==> src/rtl/fp_addsub_pkg.sv <==
// Shared types and constants for the sequential FP32 add/subtract unit.
package fp_addsub_pkg;

    localparam int EXP_W  = 8;
    localparam int FRAC_W = 23;
    localparam int MANT_W = 24;

    localparam logic [EXP_W-1:0] EXP_MAX   = 8'hFF;
    localparam logic [31:0]      FP32_QNAN = 32'h7FC00000;

    typedef enum logic [2:0] {
        IDLE,
        ALIGN,
        ADD,
        NORM,
        DONE
    } state_t;

endpackage

==> src/rtl/fp_unpack.sv <==
// Splits an FP32 word into sign/exponent/mantissa; denormals are flushed to a zero mantissa.
module fp_unpack
    import fp_addsub_pkg::*;
(
    input  logic [31:0]       fp,
    output logic              sign,
    output logic [EXP_W-1:0]  expo,
    output logic [MANT_W-1:0] mant,
    output logic              is_zero,
    output logic              is_inf,
    output logic              is_nan
);

    logic [FRAC_W-1:0] frac;

    assign sign    = fp[31];
    assign expo    = fp[30:23];
    assign frac    = fp[FRAC_W-1:0];
    assign is_zero = (expo == '0);
    assign mant    = is_zero ? '0 : {1'b1, frac};
    assign is_inf  = (expo == EXP_MAX) && (frac == '0);
    assign is_nan  = (expo == EXP_MAX) && (frac != '0);

endmodule

==> src/rtl/fp_addsub_seq.sv <==
// Multi-cycle FP32 add/subtract: one-bit-per-cycle alignment and normalisation, truncating,
// result held under a valid/ready handshake.
module fp_addsub_seq
    import fp_addsub_pkg::*;
#(
    parameter int SAT_SHIFT = 24
) (
    input  logic        clk,
    input  logic        rst,
    input  logic        in_valid,
    output logic        in_ready,
    input  logic [31:0] a,
    input  logic [31:0] b,
    input  logic        op,
    output logic        out_valid,
    input  logic        out_ready,
    output logic [31:0] result,
    output logic        busy
);

    localparam int CNT_W = $clog2(SAT_SHIFT + 1);

    function automatic logic [CNT_W-1:0] sat_shift(input logic [EXP_W-1:0] d);
        if (d > EXP_W'(SAT_SHIFT))
            return CNT_W'(SAT_SHIFT);
        return d[CNT_W-1:0];
    endfunction

    function automatic logic [31:0] pack_fp(input logic s, input logic [EXP_W-1:0] e,
                                            input logic [FRAC_W-1:0] f);
        return {s, e, f};
    endfunction

    function automatic logic [31:0] inf_of(input logic s);
        return {s, EXP_MAX, {FRAC_W{1'b0}}};
    endfunction

    logic              ua_sign, ua_zero, ua_inf, ua_nan;
    logic              ub_sign, ub_zero, ub_inf, ub_nan;
    logic [EXP_W-1:0]  ua_exp, ub_exp;
    logic [MANT_W-1:0] ua_mant, ub_mant;

    fp_unpack u_unpack_a (
        .fp      (a),
        .sign    (ua_sign),
        .expo    (ua_exp),
        .mant    (ua_mant),
        .is_zero (ua_zero),
        .is_inf  (ua_inf),
        .is_nan  (ua_nan)
    );

    fp_unpack u_unpack_b (
        .fp      (b),
        .sign    (ub_sign),
        .expo    (ub_exp),
        .mant    (ub_mant),
        .is_zero (ub_zero),
        .is_inf  (ub_inf),
        .is_nan  (ub_nan)
    );

    state_t            state_q, state_d;
    logic [MANT_W-1:0] mx_q, mx_d, my_q, my_d;
    logic [EXP_W-1:0]  exp_q, exp_d;
    logic [CNT_W-1:0]  cnt_q, cnt_d;
    logic              sign_q, sign_d, k_q, k_d;
    logic [31:0]       result_q, result_d;

    logic              sb_eff, swap;
    logic [EXP_W-1:0]  d_ab, d_ba, exp_inc, exp_dec;
    logic [MANT_W:0]   sum_w, diff_w, neg_w;

    assign sb_eff  = ub_sign ^ op;
    assign swap    = (ub_exp > ua_exp);
    assign d_ab    = ua_exp - ub_exp;
    assign d_ba    = ub_exp - ua_exp;
    assign exp_inc = exp_q + EXP_W'(1);
    assign exp_dec = exp_q - EXP_W'(1);
    assign sum_w   = {1'b0, mx_q} + {1'b0, my_q};
    assign diff_w  = {1'b0, mx_q} - {1'b0, my_q};
    assign neg_w   = ~diff_w + (MANT_W + 1)'(1);

    always_comb begin
        state_d  = state_q;
        mx_d     = mx_q;
        my_d     = my_q;
        exp_d    = exp_q;
        cnt_d    = cnt_q;
        sign_d   = sign_q;
        k_d      = k_q;
        result_d = result_q;
        case (state_q)
            IDLE: begin
                if (in_valid) begin
                    if (ua_nan || ub_nan || (ua_inf && ub_inf && (ua_sign != sb_eff))) begin
                        result_d = FP32_QNAN;
                        state_d  = DONE;
                    end else if (ua_inf) begin
                        result_d = inf_of(ua_sign);
                        state_d  = DONE;
                    end else if (ub_inf) begin
                        result_d = inf_of(sb_eff);
                        state_d  = DONE;
                    end else begin
                        // X always carries the larger exponent so only Y ever shifts
                        mx_d    = swap ? ub_mant : ua_mant;
                        my_d    = swap ? ua_mant : ub_mant;
                        exp_d   = swap ? ub_exp  : ua_exp;
                        sign_d  = swap ? sb_eff  : ua_sign;
                        cnt_d   = sat_shift(swap ? d_ba : d_ab);
                        k_d     = (ua_sign ^ sb_eff) & ~ua_zero & ~ub_zero;
                        state_d = ALIGN;
                    end
                end
            end
            ALIGN: begin
                if (cnt_q == '0) begin
                    state_d = ADD;
                end else begin
                    my_d  = my_q >> 1;
                    cnt_d = cnt_q - CNT_W'(1);
                end
            end
            ADD: begin
                state_d = NORM;
                if (!k_q) begin
                    if (sum_w[MANT_W]) begin
                        mx_d  = sum_w[MANT_W:1];
                        exp_d = exp_inc;
                        if (exp_inc == EXP_MAX) begin
                            result_d = inf_of(sign_q);
                            state_d  = DONE;
                        end
                    end else begin
                        mx_d = sum_w[MANT_W-1:0];
                    end
                end else if (diff_w[MANT_W]) begin
                    mx_d   = neg_w[MANT_W-1:0];
                    sign_d = ~sign_q;
                end else begin
                    mx_d = diff_w[MANT_W-1:0];
                end
            end
            NORM: begin
                if (mx_q == '0) begin
                    result_d = 32'h0;
                    state_d  = DONE;
                end else if (mx_q[MANT_W-1]) begin
                    result_d = pack_fp(sign_q, exp_q, mx_q[FRAC_W-1:0]);
                    state_d  = DONE;
                end else begin
                    mx_d  = mx_q << 1;
                    exp_d = exp_dec;
                    // no denormal outputs: underflow collapses to a signed zero
                    if (exp_dec == '0) begin
                        result_d = {sign_q, 31'h0};
                        state_d  = DONE;
                    end
                end
            end
            DONE: begin
                if (out_ready)
                    state_d = IDLE;
            end
            default: state_d = IDLE;
        endcase
    end

    always_ff @(posedge clk) begin
        if (rst) begin
            state_q  <= IDLE;
            result_q <= 32'h0;
        end else begin
            state_q  <= state_d;
            result_q <= result_d;
        end
    end

    always_ff @(posedge clk) begin
        mx_q   <= mx_d;
        my_q   <= my_d;
        exp_q  <= exp_d;
        cnt_q  <= cnt_d;
        sign_q <= sign_d;
        k_q    <= k_d;
    end

    assign in_ready  = (state_q == IDLE);
    assign busy      = (state_q != IDLE);
    assign out_valid = (state_q == DONE);
    assign result    = result_q;

endmodule

==> config.mk <==
export PLATFORM = asap7
export DESIGN_NAME = fp_addsub_seq
export DESIGN_NICKNAME = d
export VERILOG_FILES = /design/src/rtl/fp_addsub_pkg.sv /design/src/rtl/fp_unpack.sv /design/src/rtl/fp_addsub_seq.sv
export SDC_FILE = /design/constraint.sdc
export NUM_CORES = 1
export LEC_CHECK = 0
export BUFFER_PORTS_ARGS = -buffer_cell BUFx2_ASAP7_75t_R
export CAP_MARGIN = 25
export CORE_MARGIN = 1
export CORE_UTILIZATION = 40
export CORNER = TC
export DETAILED_ROUTE_END_ITERATION = 12
export PLACE_DENSITY = 0.61
export SYNTH_ARGS = -nofsm -noshare
export SYNTH_HDL_FRONTEND = slang
export SYNTH_HIERARCHICAL = 1
export SYNTH_MINIMUM_KEEP_SIZE = 0
export SYNTH_SLANG_ARGS = --single-unit
==> constraint.sdc <==
# times in ps, capacitances in fF
create_clock -name clk -period 470 [get_ports clk]
set_input_delay 94 -clock clk [delete_from_list [all_inputs] [get_ports clk]]
set_output_delay 94 -clock clk [all_outputs]
set_load 1 [all_outputs]
==> asap7_excerpts/config.mk <==
# From asap7/config.mk (excerpt)
# The design's config.mk overrides what is set with ?=.
export DONT_USE_CELLS          = *x1p*_ASAP7* *xp*_ASAP7*
export DONT_USE_CELLS          += SDF* ICG*
export IO_PLACER_H             ?= M4
export IO_PLACER_V             ?= M5
export MIN_ROUTING_LAYER       ?= M2
export MIN_CLK_ROUTING_LAYER   ?= M4
export MAX_ROUTING_LAYER       ?= M7
==> asap7_excerpts/tech.lef <==
# From asap7/lef/asap7_tech_1x_201209.lef (excerpt)
LAYER M2
  TYPE ROUTING ;
  DIRECTION HORIZONTAL ;
  WIDTH 0.018 ;
  PITCH 0.045 0.036 ;
END M2
LAYER M3
  TYPE ROUTING ;
  DIRECTION VERTICAL ;
  PITCH 0.036 ;
  WIDTH 0.018 ;
END M3
LAYER M4
  TYPE ROUTING ;
  DIRECTION HORIZONTAL ;
  PITCH 0.048 ;
  WIDTH 0.024 ;
END M4
LAYER M5
  TYPE ROUTING ;
  DIRECTION VERTICAL ;
  PITCH 0.048 ;
  WIDTH 0.024 ;
END M5
LAYER M6
  TYPE ROUTING ;
  DIRECTION HORIZONTAL ;
  PITCH 0.064 ;
  WIDTH 0.032 ;
END M6
LAYER M7
  TYPE ROUTING ;
  DIRECTION VERTICAL ;
  PITCH 0.064 ;
  WIDTH 0.032 ;
  TYPE ROUTING ;
  DIRECTION VERTICAL ;
END M7
# From asap7/lef/asap7sc7p5t_28_R_1x_220121a.lef (excerpt)
SITE asap7sc7p5t
  CLASS CORE ;
  SIZE 0.054 BY 0.270 ;
END asap7sc7p5t
==> asap7_excerpts/setRC.tcl <==
# From asap7/setRC.tcl (excerpt)
# Resistance in kohm and capacitance in fF, per um of wire. Final timing uses extracted values instead.
set_layer_rc -layer M2 -resistance 4.62311E-02 -capacitance 1.84542E-01
set_layer_rc -layer M3 -resistance 3.63251E-02 -capacitance 1.53955E-01
set_layer_rc -layer M4 -resistance 2.03083E-02 -capacitance 1.89434E-01
set_layer_rc -layer M5 -resistance 1.93005E-02 -capacitance 1.71593E-01
set_layer_rc -layer M6 -resistance 1.18619E-02 -capacitance 1.76146E-01
set_layer_rc -layer M7 -resistance 1.25311E-02 -capacitance 1.47030E-01
set_wire_rc -signal -resistance 3.23151E-02 -capacitance 1.73323E-01
set_wire_rc -clock -resistance 5.13971E-02 -capacitance 1.44549E-01
==> asap7_excerpts/cells.lib <==
/* Parts of the Liberty data used for synthesis and timing (excerpt, values as in the source).
   Cells: for some kinds of gate, the type with the most instances after synthesis of run 1. Some
   cells of the worst setup path after layout of run 1 are included. Delay tables are given for some
   arcs of that path, cut to the rows and columns near its slews and loads. Where several tables fit
   an arc's edges, the slowest sets its delay; tables that set no delay on this path are left out.
   All files have the units and conditions of the first. Other cells, attributes and tables are
   omitted. */
/* asap7/lib/NLDM/asap7sc7p5t_AO_RVT_TT_nldm_211120.lib.gz */
library (asap7sc7p5t_AO_RVT_TT_nldm_211120) {
  delay_model : table_lookup;
  capacitive_load_unit (1,ff);
  leakage_power_unit : "1pW";
  time_unit : "1ps";
  voltage_unit : "1V";
  input_threshold_pct_fall : 50;
  input_threshold_pct_rise : 50;
  nom_temperature : 25;
  nom_voltage : 0.7;
  output_threshold_pct_fall : 50;
  output_threshold_pct_rise : 50;
  slew_lower_threshold_pct_fall : 10;
  slew_lower_threshold_pct_rise : 10;
  slew_upper_threshold_pct_fall : 90;
  slew_upper_threshold_pct_rise : 90;
  operating_conditions (PVT_0P7V_25C) {
    process : 1;
    temperature : 25;
    voltage : 0.7;
  }
  lu_table_template (delay_template_7x7_x1) {
    variable_1 : input_net_transition;
    variable_2 : total_output_net_capacitance;
  }
  cell (AO21x1_ASAP7_75t_R) {
    area : 0.08748;
    leakage_power () {
      value : 121.333;
    }
    pin (Y) {
      direction : output;
      function : "(A1 * A2) + (B)";
    }
    pin (A1) {
      direction : input;
      capacitance : 0.556025;
    }
    pin (A2) {
      direction : input;
      capacitance : 0.57002;
    }
    pin (B) {
      direction : input;
      capacitance : 0.570737;
    }
  }
  cell (AO32x1_ASAP7_75t_R) {
    area : 0.11664;
    pin (Y) {
      direction : output;
      function : "(A1 * A2 * A3) + (B1 * B2)";
      timing () {
        related_pin : "A3";
        timing_sense : positive_unate;
        timing_type : combinational;
        when : "(A1 * A2 * B1 * !B2)";
        cell_fall (delay_template_7x7_x1) {
          index_1 ("20, 40");
          index_2 ("1.44, 2.88");
          values ( \
            "37.3671, 43.119", \
            "42.5311, 48.2796" \
          );
        }
      }
    }
    pin (A1) {
      direction : input;
      capacitance : 0.502399;
    }
    pin (A2) {
      direction : input;
      capacitance : 0.416872;
    }
    pin (A3) {
      direction : input;
      capacitance : 0.465327;
    }
    pin (B1) {
      direction : input;
      capacitance : 0.443051;
    }
    pin (B2) {
      direction : input;
      capacitance : 0.401133;
    }
  }
}
/* asap7/lib/NLDM/asap7sc7p5t_INVBUF_RVT_TT_nldm_220122.lib.gz */
library (asap7sc7p5t_INVBUF_RVT_TT_nldm_211120) {
  lu_table_template (delay_template_7x7_x1) {
    variable_1 : input_net_transition;
    variable_2 : total_output_net_capacitance;
  }
  cell (BUFx3_ASAP7_75t_R) {
    area : 0.08748;
    pin (Y) {
      direction : output;
      function : "A";
      timing () {
        related_pin : "A";
        timing_sense : positive_unate;
        timing_type : combinational;
        cell_fall (delay_template_7x7_x1) {
          index_1 ("20, 40");
          index_2 ("1.44, 2.88");
          values ( \
            "22.0225, 24.2364", \
            "28.2286, 30.5576" \
          );
        }
      }
    }
    pin (A) {
      direction : input;
      capacitance : 0.62959;
    }
  }
  cell (INVx1_ASAP7_75t_R) {
    area : 0.04374;
    leakage_power () {
      value : 51.1588;
    }
    pin (Y) {
      direction : output;
      function : "!A";
      timing () {
        related_pin : "A";
        timing_sense : negative_unate;
        timing_type : combinational;
        cell_fall (delay_template_7x7_x1) {
          index_1 ("20, 40, 80");
          index_2 ("0.72, 1.44, 2.88");
          values ( \
            "10.1061, 13.3743, 18.4017", \
            "13.269, 17.8226, 24.5832", \
            "17.3575, 23.7179, 33.1966" \
          );
        }
      }
    }
    pin (A) {
      direction : input;
      capacitance : 0.619928;
    }
  }
}
/* asap7/lib/NLDM/asap7sc7p5t_OA_RVT_TT_nldm_211120.lib.gz */
library (asap7sc7p5t_OA_RVT_TT_nldm_211120) {
  lu_table_template (delay_template_7x7_x1) {
    variable_1 : input_net_transition;
    variable_2 : total_output_net_capacitance;
  }
  cell (OA21x2_ASAP7_75t_R) {
    area : 0.10206;
    pin (Y) {
      direction : output;
      function : "(A1 * B) + (A2 * B)";
      timing () {
        related_pin : "A2";
        timing_sense : positive_unate;
        timing_type : combinational;
        cell_rise (delay_template_7x7_x1) {
          index_1 ("10, 20");
          index_2 ("1.44, 2.88");
          values ( \
            "21.9589, 25.6327", \
            "25.0815, 28.7889" \
          );
        }
      }
    }
    pin (A1) {
      direction : input;
      capacitance : 0.554684;
    }
    pin (A2) {
      direction : input;
      capacitance : 0.584891;
    }
    pin (B) {
      direction : input;
      capacitance : 0.572654;
    }
  }
}
/* asap7/lib/NLDM/asap7sc7p5t_SEQ_RVT_TT_nldm_220123.lib */
library (asap7sc7p5t_SEQ_RVT_TT_nldm_220123) {
  cell (DFFHQNx1_ASAP7_75t_R) {
    area : 0.2916;
    leakage_power () {
      value : 229.737;
    }
    pin (QN) {
      direction : output;
      function : "IQN";
    }
    pin (CLK) {
      direction : input;
      capacitance : 0.474736;
    }
    pin (D) {
      direction : input;
      capacitance : 0.558822;
    }
    ff (IQN,IQNN) {
      clocked_on : "CLK";
      next_state : "!D";
    }
  }
}
/* asap7/lib/NLDM/asap7sc7p5t_SIMPLE_RVT_TT_nldm_211120.lib.gz */
library (asap7sc7p5t_SIMPLE_RVT_TT_nldm_211120) {
  lu_table_template (delay_template_7x7_x1) {
    variable_1 : input_net_transition;
    variable_2 : total_output_net_capacitance;
  }
  cell (AND2x2_ASAP7_75t_R) {
    area : 0.08748;
    leakage_power () {
      value : 149.786;
    }
    pin (Y) {
      direction : output;
      function : "(A * B)";
    }
    pin (A) {
      direction : input;
      capacitance : 0.483326;
    }
    pin (B) {
      direction : input;
      capacitance : 0.526322;
    }
  }
  cell (FAx1_ASAP7_75t_R) {
    area : 0.20412;
    pin (CON) {
      direction : output;
      function : "(!A * !B) + (!A * !CI) + (!B * !CI)";
      timing () {
        related_pin : "B";
        timing_sense : negative_unate;
        timing_type : combinational;
        when : "(!A * CI)";
        cell_rise (delay_template_7x7_x1) {
          index_1 ("40, 80, 160");
          index_2 ("0.72, 1.44, 2.88, 5.76");
          values ( \
            "31.3969, 37.3889, 48.8179, 71.462", \
            "40.8673, 48.7859, 62.1696, 84.9943", \
            "53.9354, 64.2032, 82.0379, 110.416" \
          );
        }
      }
    }
    pin (SN) {
      direction : output;
      function : "(A * B * !CI) + (A * !B * CI) + (!A * B * CI) + (!A * !B * !CI)";
    }
    pin (A) {
      direction : input;
      capacitance : 1.82696;
    }
    pin (B) {
      direction : input;
      capacitance : 1.99671;
    }
    pin (CI) {
      direction : input;
      capacitance : 1.49446;
    }
  }
  cell (XOR2x2_ASAP7_75t_R) {
    area : 0.16038;
    pin (Y) {
      direction : output;
      function : "(A * !B) + (!A * B)";
      timing () {
        related_pin : "B";
        timing_sense : positive_unate;
        timing_type : combinational;
        when : "!A";
        cell_fall (delay_template_7x7_x1) {
          index_1 ("10, 20");
          index_2 ("1.44, 2.88");
          values ( \
            "27.651, 31.2675", \
            "30.3008, 33.9203" \
          );
        }
      }
    }
    pin (A) {
      direction : input;
      capacitance : 0.920837;
    }
    pin (B) {
      direction : input;
      capacitance : 0.972031;
    }
  }
}
The excerpt's cells in the synthesized netlist of run 1
Cells by type
  AND2x2: count 180, area 15.746 µm²
  INVx1: count 134, area 5.861 µm²
  AO21x1: count 121, area 10.585 µm²
  DFFHQNx1: count 98, area 28.577 µm²
  OA21x2: count 45, area 4.593 µm²
  AO32x1: count 37, area 4.316 µm²
  XOR2x2: count 34, area 5.453 µm²
  BUFx3: count 10, area 0.875 µm²
  FAx1: count 3, area 0.612 µm²
  other types (42): count 735, area 85.818 µm²
  all cells: count 1397, area 162.436 µm²

Slew, load and delay along the final worst setup path of run 1
Extracted parasitics: loads include the wires, and delays are computed at the effective capacitance, not at the whole load.
Start of the path
  path type: flip-flop to flip-flop
  launch clock arrival: 74.8 ps
Arc by arc
  DFFHQNx1: pins CLK to QN, edge in and out rise to fall, wire delay to the input 0.0 ps, input transition 34.0 ps, fanout 4, load capacitance 5.05 fF, arc delay 77.1 ps
  FAx1: pins B to CON, edge in and out fall to rise, wire delay to the input 0.3 ps, input transition 50.9 ps, fanout 2, load capacitance 1.49 fF, arc delay 40.9 ps
  INVx1: pins A to Y, edge in and out rise to fall, wire delay to the input 0.1 ps, input transition 50.9 ps, fanout 1, load capacitance 0.69 fF, arc delay 14.2 ps
  MAJx2: pins A to Y, edge in and out fall to fall, wire delay to the input 0.1 ps, input transition 15.6 ps, fanout 2, load capacitance 1.33 fF, arc delay 28.8 ps
  OA211x2: pins A2 to Y, edge in and out fall to fall, wire delay to the input 0.1 ps, input transition 11.8 ps, fanout 3, load capacitance 3.37 fF, arc delay 38.3 ps
  AO32x1: pins A3 to Y, edge in and out fall to fall, wire delay to the input 0.4 ps, input transition 22.5 ps, fanout 3, load capacitance 2.14 fF, arc delay 40.7 ps
  AO221x1: pins B2 to Y, edge in and out fall to fall, wire delay to the input 0.4 ps, input transition 21.8 ps, fanout 2, load capacitance 2.05 fF, arc delay 38.2 ps
  AO222x2: pins B1 to Y, edge in and out fall to fall, wire delay to the input 0.2 ps, input transition 21.6 ps, fanout 1, load capacitance 1.35 fF, arc delay 45.0 ps
  XOR2x2: pins B to Y, edge in and out fall to fall, wire delay to the input 0.2 ps, input transition 15.2 ps, fanout 2, load capacitance 1.30 fF, arc delay 28.7 ps
  OR4x2: pins B to Y, edge in and out fall to fall, wire delay to the input 0.1 ps, input transition 11.3 ps, fanout 3, load capacitance 3.27 fF, arc delay 49.9 ps
  BUFx3: pins A to Y, edge in and out fall to fall, wire delay to the input 0.6 ps, input transition 24.6 ps, fanout 3, load capacitance 2.02 fF, arc delay 24.3 ps
  OA21x2: pins A1 to Y, edge in and out fall to fall, wire delay to the input 0.1 ps, input transition 9.7 ps, fanout 1, load capacitance 1.08 fF, arc delay 24.2 ps
  XOR2x2: pins A to Y, edge in and out fall to rise, wire delay to the input 0.1 ps, input transition 10.0 ps, fanout 1, load capacitance 0.58 fF, arc delay 31.5 ps
  AO21x1: pins A1 to Y, edge in and out rise to rise, wire delay to the input 0.0 ps, input transition 9.1 ps, fanout 1, load capacitance 0.74 fF, arc delay 17.8 ps
  OA21x2: pins A2 to Y, edge in and out rise to rise, wire delay to the input 0.1 ps, input transition 11.3 ps, fanout 1, load capacitance 0.62 fF, arc delay 20.3 ps
End of the path
  arrival time: 597.2 ps
  data required time: 530.1 ps
  setup slack: -67.0 ps

==> results of run 1 <==
path summary, 6_finish.rpt:
path | end | cells after the start | slack (ps) | start
setup / recovery | mx_q[19] | 14 | -67 | my_q[1]
hold / removal | state_q[2] | 2 | 49 | rst
setup reg to reg | mx_q[19] | 14 | -67 | my_q[1]
hold reg to reg | cnt_q[3] | 1 | 56 | cnt_q[3]
cell usage after synthesis, types with 4 or more instances:
master and n:
AND2x2_ASAP7_75t_R 180, INVx1_ASAP7_75t_R 134, AO21x1_ASAP7_75t_R 121, DFFHQNx1_ASAP7_75t_R 98, BUFx2_ASAP7_75t_R 84, XNOR2x2_ASAP7_75t_R 74
OA211x2_ASAP7_75t_R 71, NAND2x1_ASAP7_75t_R 69, OR3x1_ASAP7_75t_R 52, OA21x2_ASAP7_75t_R 45, OR2x2_ASAP7_75t_R 39, AO32x1_ASAP7_75t_R 37
AND3x1_ASAP7_75t_R 35, XOR2x2_ASAP7_75t_R 34, MAJx2_ASAP7_75t_R 33, AO221x1_ASAP7_75t_R 26, NOR2x1_ASAP7_75t_R 24, OR4x1_ASAP7_75t_R 24
AO22x1_ASAP7_75t_R 20, AOI21x1_ASAP7_75t_R 18, AND2x4_ASAP7_75t_R 17, OAI21x1_ASAP7_75t_R 16, AND4x1_ASAP7_75t_R 13, AOI211x1_ASAP7_75t_R 13
BUFx6f_ASAP7_75t_R 11, OA31x2_ASAP7_75t_R 11, AO222x2_ASAP7_75t_R 10, AOI22x1_ASAP7_75t_R 10, BUFx3_ASAP7_75t_R 10, AND5x1_ASAP7_75t_R 7
OA22x2_ASAP7_75t_R 7, XNOR2x1_ASAP7_75t_R 7, AO31x2_ASAP7_75t_R 6, OAI22x1_ASAP7_75t_R 6, NOR3x1_ASAP7_75t_R 4, OA222x2_ASAP7_75t_R 4
cells by family after synthesis:
kind of cell             count (synthesis)  share of synthesized area (%)
adder cells (fa/ha/maj)                 36                           3.04
flip-flops                              98                           17.6
AND/OR/NAND/NOR                        477                           27.2
AO/OA/AOI/OAI                          425                           31.3
buffers and inverters                  245                           9.30
XOR/XNOR                               116                           11.5
layout make-up:
cell class	count	area [um^2]	share of cell area (%)
sequential	98	28.6	14.8
timing repair buffer	357	31.8	16.4
inverter	138	6.15	3.18
clock buffer	13	2.67	1.38
tap	148	4.32	2.23
clock inverter	2	0.467	0.241
multi-input combinational	1054	120	61.8
state kept, by name (all words and copies together) (netlist names):
register  flops
cnt_q         5
exp_q         8
k_q           1
mx_q         24
my_q         24
result       32
sign_q        1
state_q       3
metrics by stage:
| step | hold slack, ps | std cells | setup WS, ps | instance area [um^2] |
|---|---|---|---|---|
| after CTS | 45.2 | 1808 | -64.2 | 193 |
| after detailed placement | 56.1 | 1785 | -64.8 | 188 |
| after global routing | 45.4 | 1810 | -77.1 | 194 |
| final | 48.7 | 1810 | -67.0 | 194 |
| after global placement | 54.7 | 1785 | -59.6 | 188 |
| after floorplan | 53.2 | 1397 | -71.4 | 163 |
what timing repair did:
item | 4_1_cts | 5_1_grt
setup buffers | 6 | 3
gates cloned | 3 | 0
gates resized for setup | 12 | 11
endpoints found under the setup margin | 55 | 56
pin swaps | 39 | 28
worst max-delay path: cells and delay by family, from the launching register on:
family | cells | cell delay, ps
AO/OA/AOI/OAI | 7 | 224
buffers and inverters | 2 | 38
adder cells (fa/ha/maj) | 2 | 70
AND/OR/NAND/NOR | 1 | 50
flip-flops | 1 | 77
XOR/XNOR | 2 | 60
per-layer routing:
layer	wire length [um]	track usage [%]	up-vias
M7	0	0	-
M5	96	2.11	0
M6	0	0	0
M4	444	2.53	92
M2	1730	26.0	7863
M1	-	-	5439
M3	2480	25.7	818
==> qor_table.md, run 1 <==
| Stage | Quantity | Reported |
|---|---|---|
| setup path | Required time at the endpoint of the critical path | 530 ps |
| layout | Synth-to-Final Area Change | 19.1% |
| global routing | Wire length of the first global-routing pass | 7.08 mm |
| layout | Fraction of final layout cells sized beyond drive strength 1 | 55.8% |
| synth | Library cells used by synthesis | 51 |
| clock network | Root buffer selected by CTS | BUFx4_ASAP7_75t_R |
| synth | Post-Syn Instances | 1397 |
| sta | Final setup viols | 55 |
| sta | Slew Viols, Final | 0 |
| floorplanning | Overall die width | 22.2 um |
| sta | Period utilization | 114% |
| synth | Top flip-flop cell by instance count after synthesis | DFFHQNx1_ASAP7_75t_R |
| synth | Synth area leader | DFFHQNx1_ASAP7_75t_R |
| run status | Outcome | finished, violations left |
| sta | Fmax achieved | 1.86 GHz |
| synth | Post-synthesis sequential element count | 98 |
| synth | Mapped Avg Cell Area | 0.116 um^2 |
| synth | Area share of the largest cell type after synthesis | 17.6% |
| setup path | Ordered list of cells on the worst path | FAx1, INVx1, MAJx2, OA211x2, AO32x1, AO221x1, AO222x2, XOR2x2, OR4x2, BUFx3, OA21x2, XOR2x2, AO21x1, OA21x2 |
| global routing | Overflow left after global routing | 0 |
| route | DR vias/cell | 7.85 |
| setup path | CP Launch Type | flip-flop |
| synth | Number of warnings printed during yosys synthesis | 34 |
| synth | Ys async rst share | 0% |
| run | Number of violations of the max-capacitance limit | 0 |
| sta | Number of hold violations in the final report | 0 |
| sta | Post-layout min period | 537 ps |
| layout | Post-Route Utilization | 48.2% |
| route | WL final | 4.76 mm |
| clock network | Clock buffer depth | 2 |
| setup path | Largest stage delay on the critical path | 77 ps |
| setup path | Element type at the critical path end | flip-flop |
| placed design | Count of buffers inserted at the top-level ports | 103 |
| placed design | Global placer's final weighted congestion | 0.599 |
| layout | Post-layout nets | 1730 |
| synth | Post-synthesis instance area | 162 um^2 |
| setup path | Critical Setup Path Class | flip-flop to flip-flop |
| layout | Antenna fix cells | 0 |
| floorplanning | Placeable core area | 401 um^2 |
| route | Routed via count | 14.2k |
| global routing | Number of global-route vias before repair | 12.9k |
| floorplanning | Die extent in y | 22.2 um |
| synth | Synthesized netlist net count | 1469 |
| synth | Fraction of the yosys area taken by sequential cells | 17.6% |
| route | Number of DRC violations after detailed-routing iteration 0 | 288 |
| clock network | Clock insertion delay at the later pin of the skew report | 75 ps |
| synth | Cell types occupying the most area after synthesis | DFFHQNx1_ASAP7_75t_R (18%), AND2x2_ASAP7_75t_R (9.7%), XNOR2x2_ASAP7_75t_R (7.3%) |
| route | DR pass1 iterations | 4 |
| global routing | Global router's overall resource usage | 11.7% |
| floorplanning | Number of placement rows | 74 |
| setup path | Library cell contributing the largest single delay on the critical path | DFFHQNx1_ASAP7_75t_R |
| floorplanning | Top-level I/O count | 104 |
| clock network | Clock sinks | 98 |
| layout | Most used cells in the layout excluding fill and tap cells | BUFx3_ASAP7_75t_R (222), AND2x2_ASAP7_75t_R (179), INVx1_ASAP7_75t_R (132), AO21x1_ASAP7_75t_R (121), BUFx2_ASAP7_75t_R (104) |
| floorplanning | Die area | 491 um^2 |
| sta | Min setup slack post-route | -67.0 ps |
| floorplanning | Initial cell density of the core | 40.5% |
| clock network | Clock tree from TritonCTS | done |
| sta | Final Skew | 7.42 ps |
| route | Avg WL per Cell | 2.63 um |
| setup path | Largest driver fanout on the critical path | 4 |
| worst hold path | Worst min-delay path class | input port to flip-flop |
| clock network | Clock slew at reported path FFs | 34 ps |
| sta | Measured slew at the worst slew-check pin | 160 ps |
| setup path | Critical path data arrival time | 597 ps |
| layout | Most common cell after layout, fill and taps aside | BUFx3_ASAP7_75t_R |
| clock network | Number of buffers created by CTS | 9 |
| route | Post-route DRC | 0 |
| sta | Setup repair after global routing missed its margin | yes |
| placed design | DP HPWL | 3.82 mm |
| route | Final antenna-violating net count | 0 |
| clock network | Post-CTS Hold Fix Bufs | 0 |
| sta | Aggregate negative setup slack | -2524 ps |
| clock network | H-tree levels | 3 |
| sta | Max-Slew Margin vs Limit | 50.1% |
| run status | Violations in the final reports | negative setup slack |
| layout | Filler cell count | 2118 |
| global routing | Largest net degree at the start of global routing | 38 |
Power of run 1 is not shown: default switching activity piles up to over one toggle a cycle in this logic, so the estimate is an artifact.
==> run 2: changes to the inputs <==
--- a/config.mk
+++ b/config.mk
@@ -11,7 +11,6 @@
 export CORE_UTILIZATION = 40
 export CORNER = TC
 export DETAILED_ROUTE_END_ITERATION = 12
-export PLACE_DENSITY = 0.61
 export SYNTH_ARGS = -nofsm -noshare
 export SYNTH_HDL_FRONTEND = slang
 export SYNTH_HIERARCHICAL = 1
==> qor_table.md, run 2 (same netlist as run 1, synthesis figures left out) <==
| Stage | Quantity | Reported |
|---|---|---|
| route | Final antenna-violating net count | 0 |
| worst hold path | Worst min-delay path class | input port to flip-flop |
| setup path | CP Launch Type | flip-flop |
| route | Number of DRC violations after detailed-routing iteration 0 | 317 |
| layout | Post-Route Utilization | 48.1% |
| setup path | Required time at the endpoint of the critical path | 533 ps |
| route | Avg WL per Cell | 2.66 um |
| route | DR vias/cell | 7.90 |
| setup path | Largest driver fanout on the critical path | 7 |
| clock network | Clock sinks | 98 |
| sta | Fmax achieved | 1.85 GHz |
| placed design | Global placer's final weighted congestion | 0.605 |
| floorplanning | Overall die width | 22.2 um |
| clock network | Number of buffers created by CTS | 9 |
| clock network | Clock slew at reported path FFs | 34 ps |
| sta | Final Skew | 7.12 ps |
| sta | Number of hold violations in the final report | 0 |
| clock network | Clock tree from TritonCTS | done |
| layout | Post-layout nets | 1741 |
| floorplanning | Number of placement rows | 74 |
| floorplanning | Die extent in y | 22.2 um |
| sta | Measured slew at the worst slew-check pin | 157 ps |
| route | DR pass1 iterations | 4 |
| route | Wire length on M3 | 2.50 mm |
| layout | Synth-to-Final Area Change | 19.0% |
| route | Amount of wire on M4 after detailed routing | 496 um |
| sta | Min setup slack post-route | -71.4 ps |
| sta | Min Hold Slack | 47.7 ps |
| route | Post-route DRC | 0 |
| global routing | Wire length of the first global-routing pass | 7.20 mm |
| route | Routed via count | 14.4k |
| floorplanning | Placeable core area | 401 um^2 |
| placed design | DP HPWL | 3.89 mm |
| sta | Max-Slew Margin vs Limit | 50.9% |
| clock network | Root buffer selected by CTS | BUFx4_ASAP7_75t_R |
| sta | Slew Viols, Final | 0 |
| placed design | Count of buffers inserted at the top-level ports | 103 |
| layout | Fraction of final layout cells sized beyond drive strength 1 | 56.0% |
| global routing | Number of global-route vias before repair | 12.9k |
| sta | Post-layout min period | 541 ps |
| global routing | Global router's overall resource usage | 11.9% |
| layout | Antenna fix cells | 0 |
| clock network | Clock insertion delay at the later pin of the skew report | 75 ps |
| clock network | H-tree levels | 3 |
| floorplanning | Initial cell density of the core | 40.5% |
| setup path | Critical path data arrival time | 604 ps |
| global routing | Largest net degree at the start of global routing | 36 |
| layout | Most common cell after layout, fill and taps aside | BUFx3_ASAP7_75t_R |
| setup path | Element type at the critical path end | flip-flop |
| floorplanning | Die area | 491 um^2 |
| sta | Final setup viols | 55 |
| route | M2 wire length | 1.78 mm |
| sta | Setup repair after global routing missed its margin | yes |
| sta | Period utilization | 115% |
| floorplanning | Top-level I/O count | 104 |
| route | WL final | 4.85 mm |
| run status | Outcome | finished, violations left |
| run | Number of violations of the max-capacitance limit | 0 |
| global routing | Overflow left after global routing | 0 |
| layout | Most used cells in the layout excluding fill and tap cells | BUFx3_ASAP7_75t_R (234), AND2x2_ASAP7_75t_R (180), INVx1_ASAP7_75t_R (133), AO21x1_ASAP7_75t_R (120), BUFx2_ASAP7_75t_R (103) |
| layout | Number of flip-flops in the largest register | 32 |
| setup path | Critical Setup Path Class | flip-flop to flip-flop |
| clock network | Clock buffer depth | 2 |
| run status | Violations in the final reports | negative setup slack |
[run 2: cell types whose count changed in the layout (fill, tap and decap cells not counted), moves of 2 or more]
cell / delta
BUFx3_ASAP7_75t_R: +12
BUFx24_ASAP7_75t_R: -3
BUFx4f_ASAP7_75t_R: +3
INVx2_ASAP7_75t_R: -2
INVx3_ASAP7_75t_R: +2
[run 2: worst max-delay path, cell delays in order, from the launching register on]
cell                  delay, ps
DFFHQNx1_ASAP7_75t_R         61
INVx1_ASAP7_75t_R            19
NAND2x1_ASAP7_75t_R          14
FAx1_ASAP7_75t_R             29
INVx1_ASAP7_75t_R            13
MAJx2_ASAP7_75t_R            28
OA211x2_ASAP7_75t_R          38
AO32x1_ASAP7_75t_R           40
AO221x1_ASAP7_75t_R          37
AO222x2_ASAP7_75t_R          44
XOR2x2_ASAP7_75t_R           28
OR4x2_ASAP7_75t_R            56
OR4x1_ASAP7_75t_R            44
NAND2x1_ASAP7_75t_R          18
AND3x1_ASAP7_75t_R           29
OA31x2_ASAP7_75t_R           27
[run 2: worst paths after layout]
| kind | startpoint | cells after the start | slack [ps] | endpoint |
|---|---|---|---|---|
| hold / removal | rst | 2 | 48 | state_q[2] |
| setup reg to reg | my_q[0] | 15 | -71 | mx_q[22] |
| setup / recovery | my_q[0] | 15 | -71 | mx_q[22] |
| hold reg to reg | cnt_q[3] | 1 | 56 | cnt_q[3] |
[run 2: timing repair]
item                       in CTS  in global routing
setup buffers                   8                  6
gates resized for setup        19                  6
hold buffers                    0                  0
gates cloned                    3                  1
pin swaps                      40                 23
setup endpoints to repair      55                 61
[run 2: layer usage]
metal | vias up | part of all wire (%) | track usage (%)
M7 | - | 0 | 0
M6 | 0 | 0 | 0
M5 | 2 | 1.6 | 1.86
M4 | 87 | 10 | 2.68
M3 | 867 | 52 | 25.7
M2 | 7967 | 37 | 27.2
M1 | 5464 | - | -
[run 2: cell type report]
class,instances,area [um^2]
clock buffers,11,1.47
clock inverters,5,0.802
fillers,2082,208
inverters,138,6.15
multi-input cells,1054,119
flip-flops and latches,98,28.6
well taps,148,4.32
repair buffers,368,32.6
[run 2: through the flow]
stage | area, um^2 | setup TNS (ps) | cells | worst slack [ps]
floorplan | 163 | -2011 | 1397 | -71.4
global placement | 189 | -1835 | 1792 | -62.2
detailed placement | 189 | -2032 | 1792 | -70.7
CTS | 193 | -2318 | 1818 | -69.8
global route | 193 | -3251 | 1822 | -79.1
finish | 193 | -2635 | 1822 | -71.4
Power of run 2 is left out for the same reason.
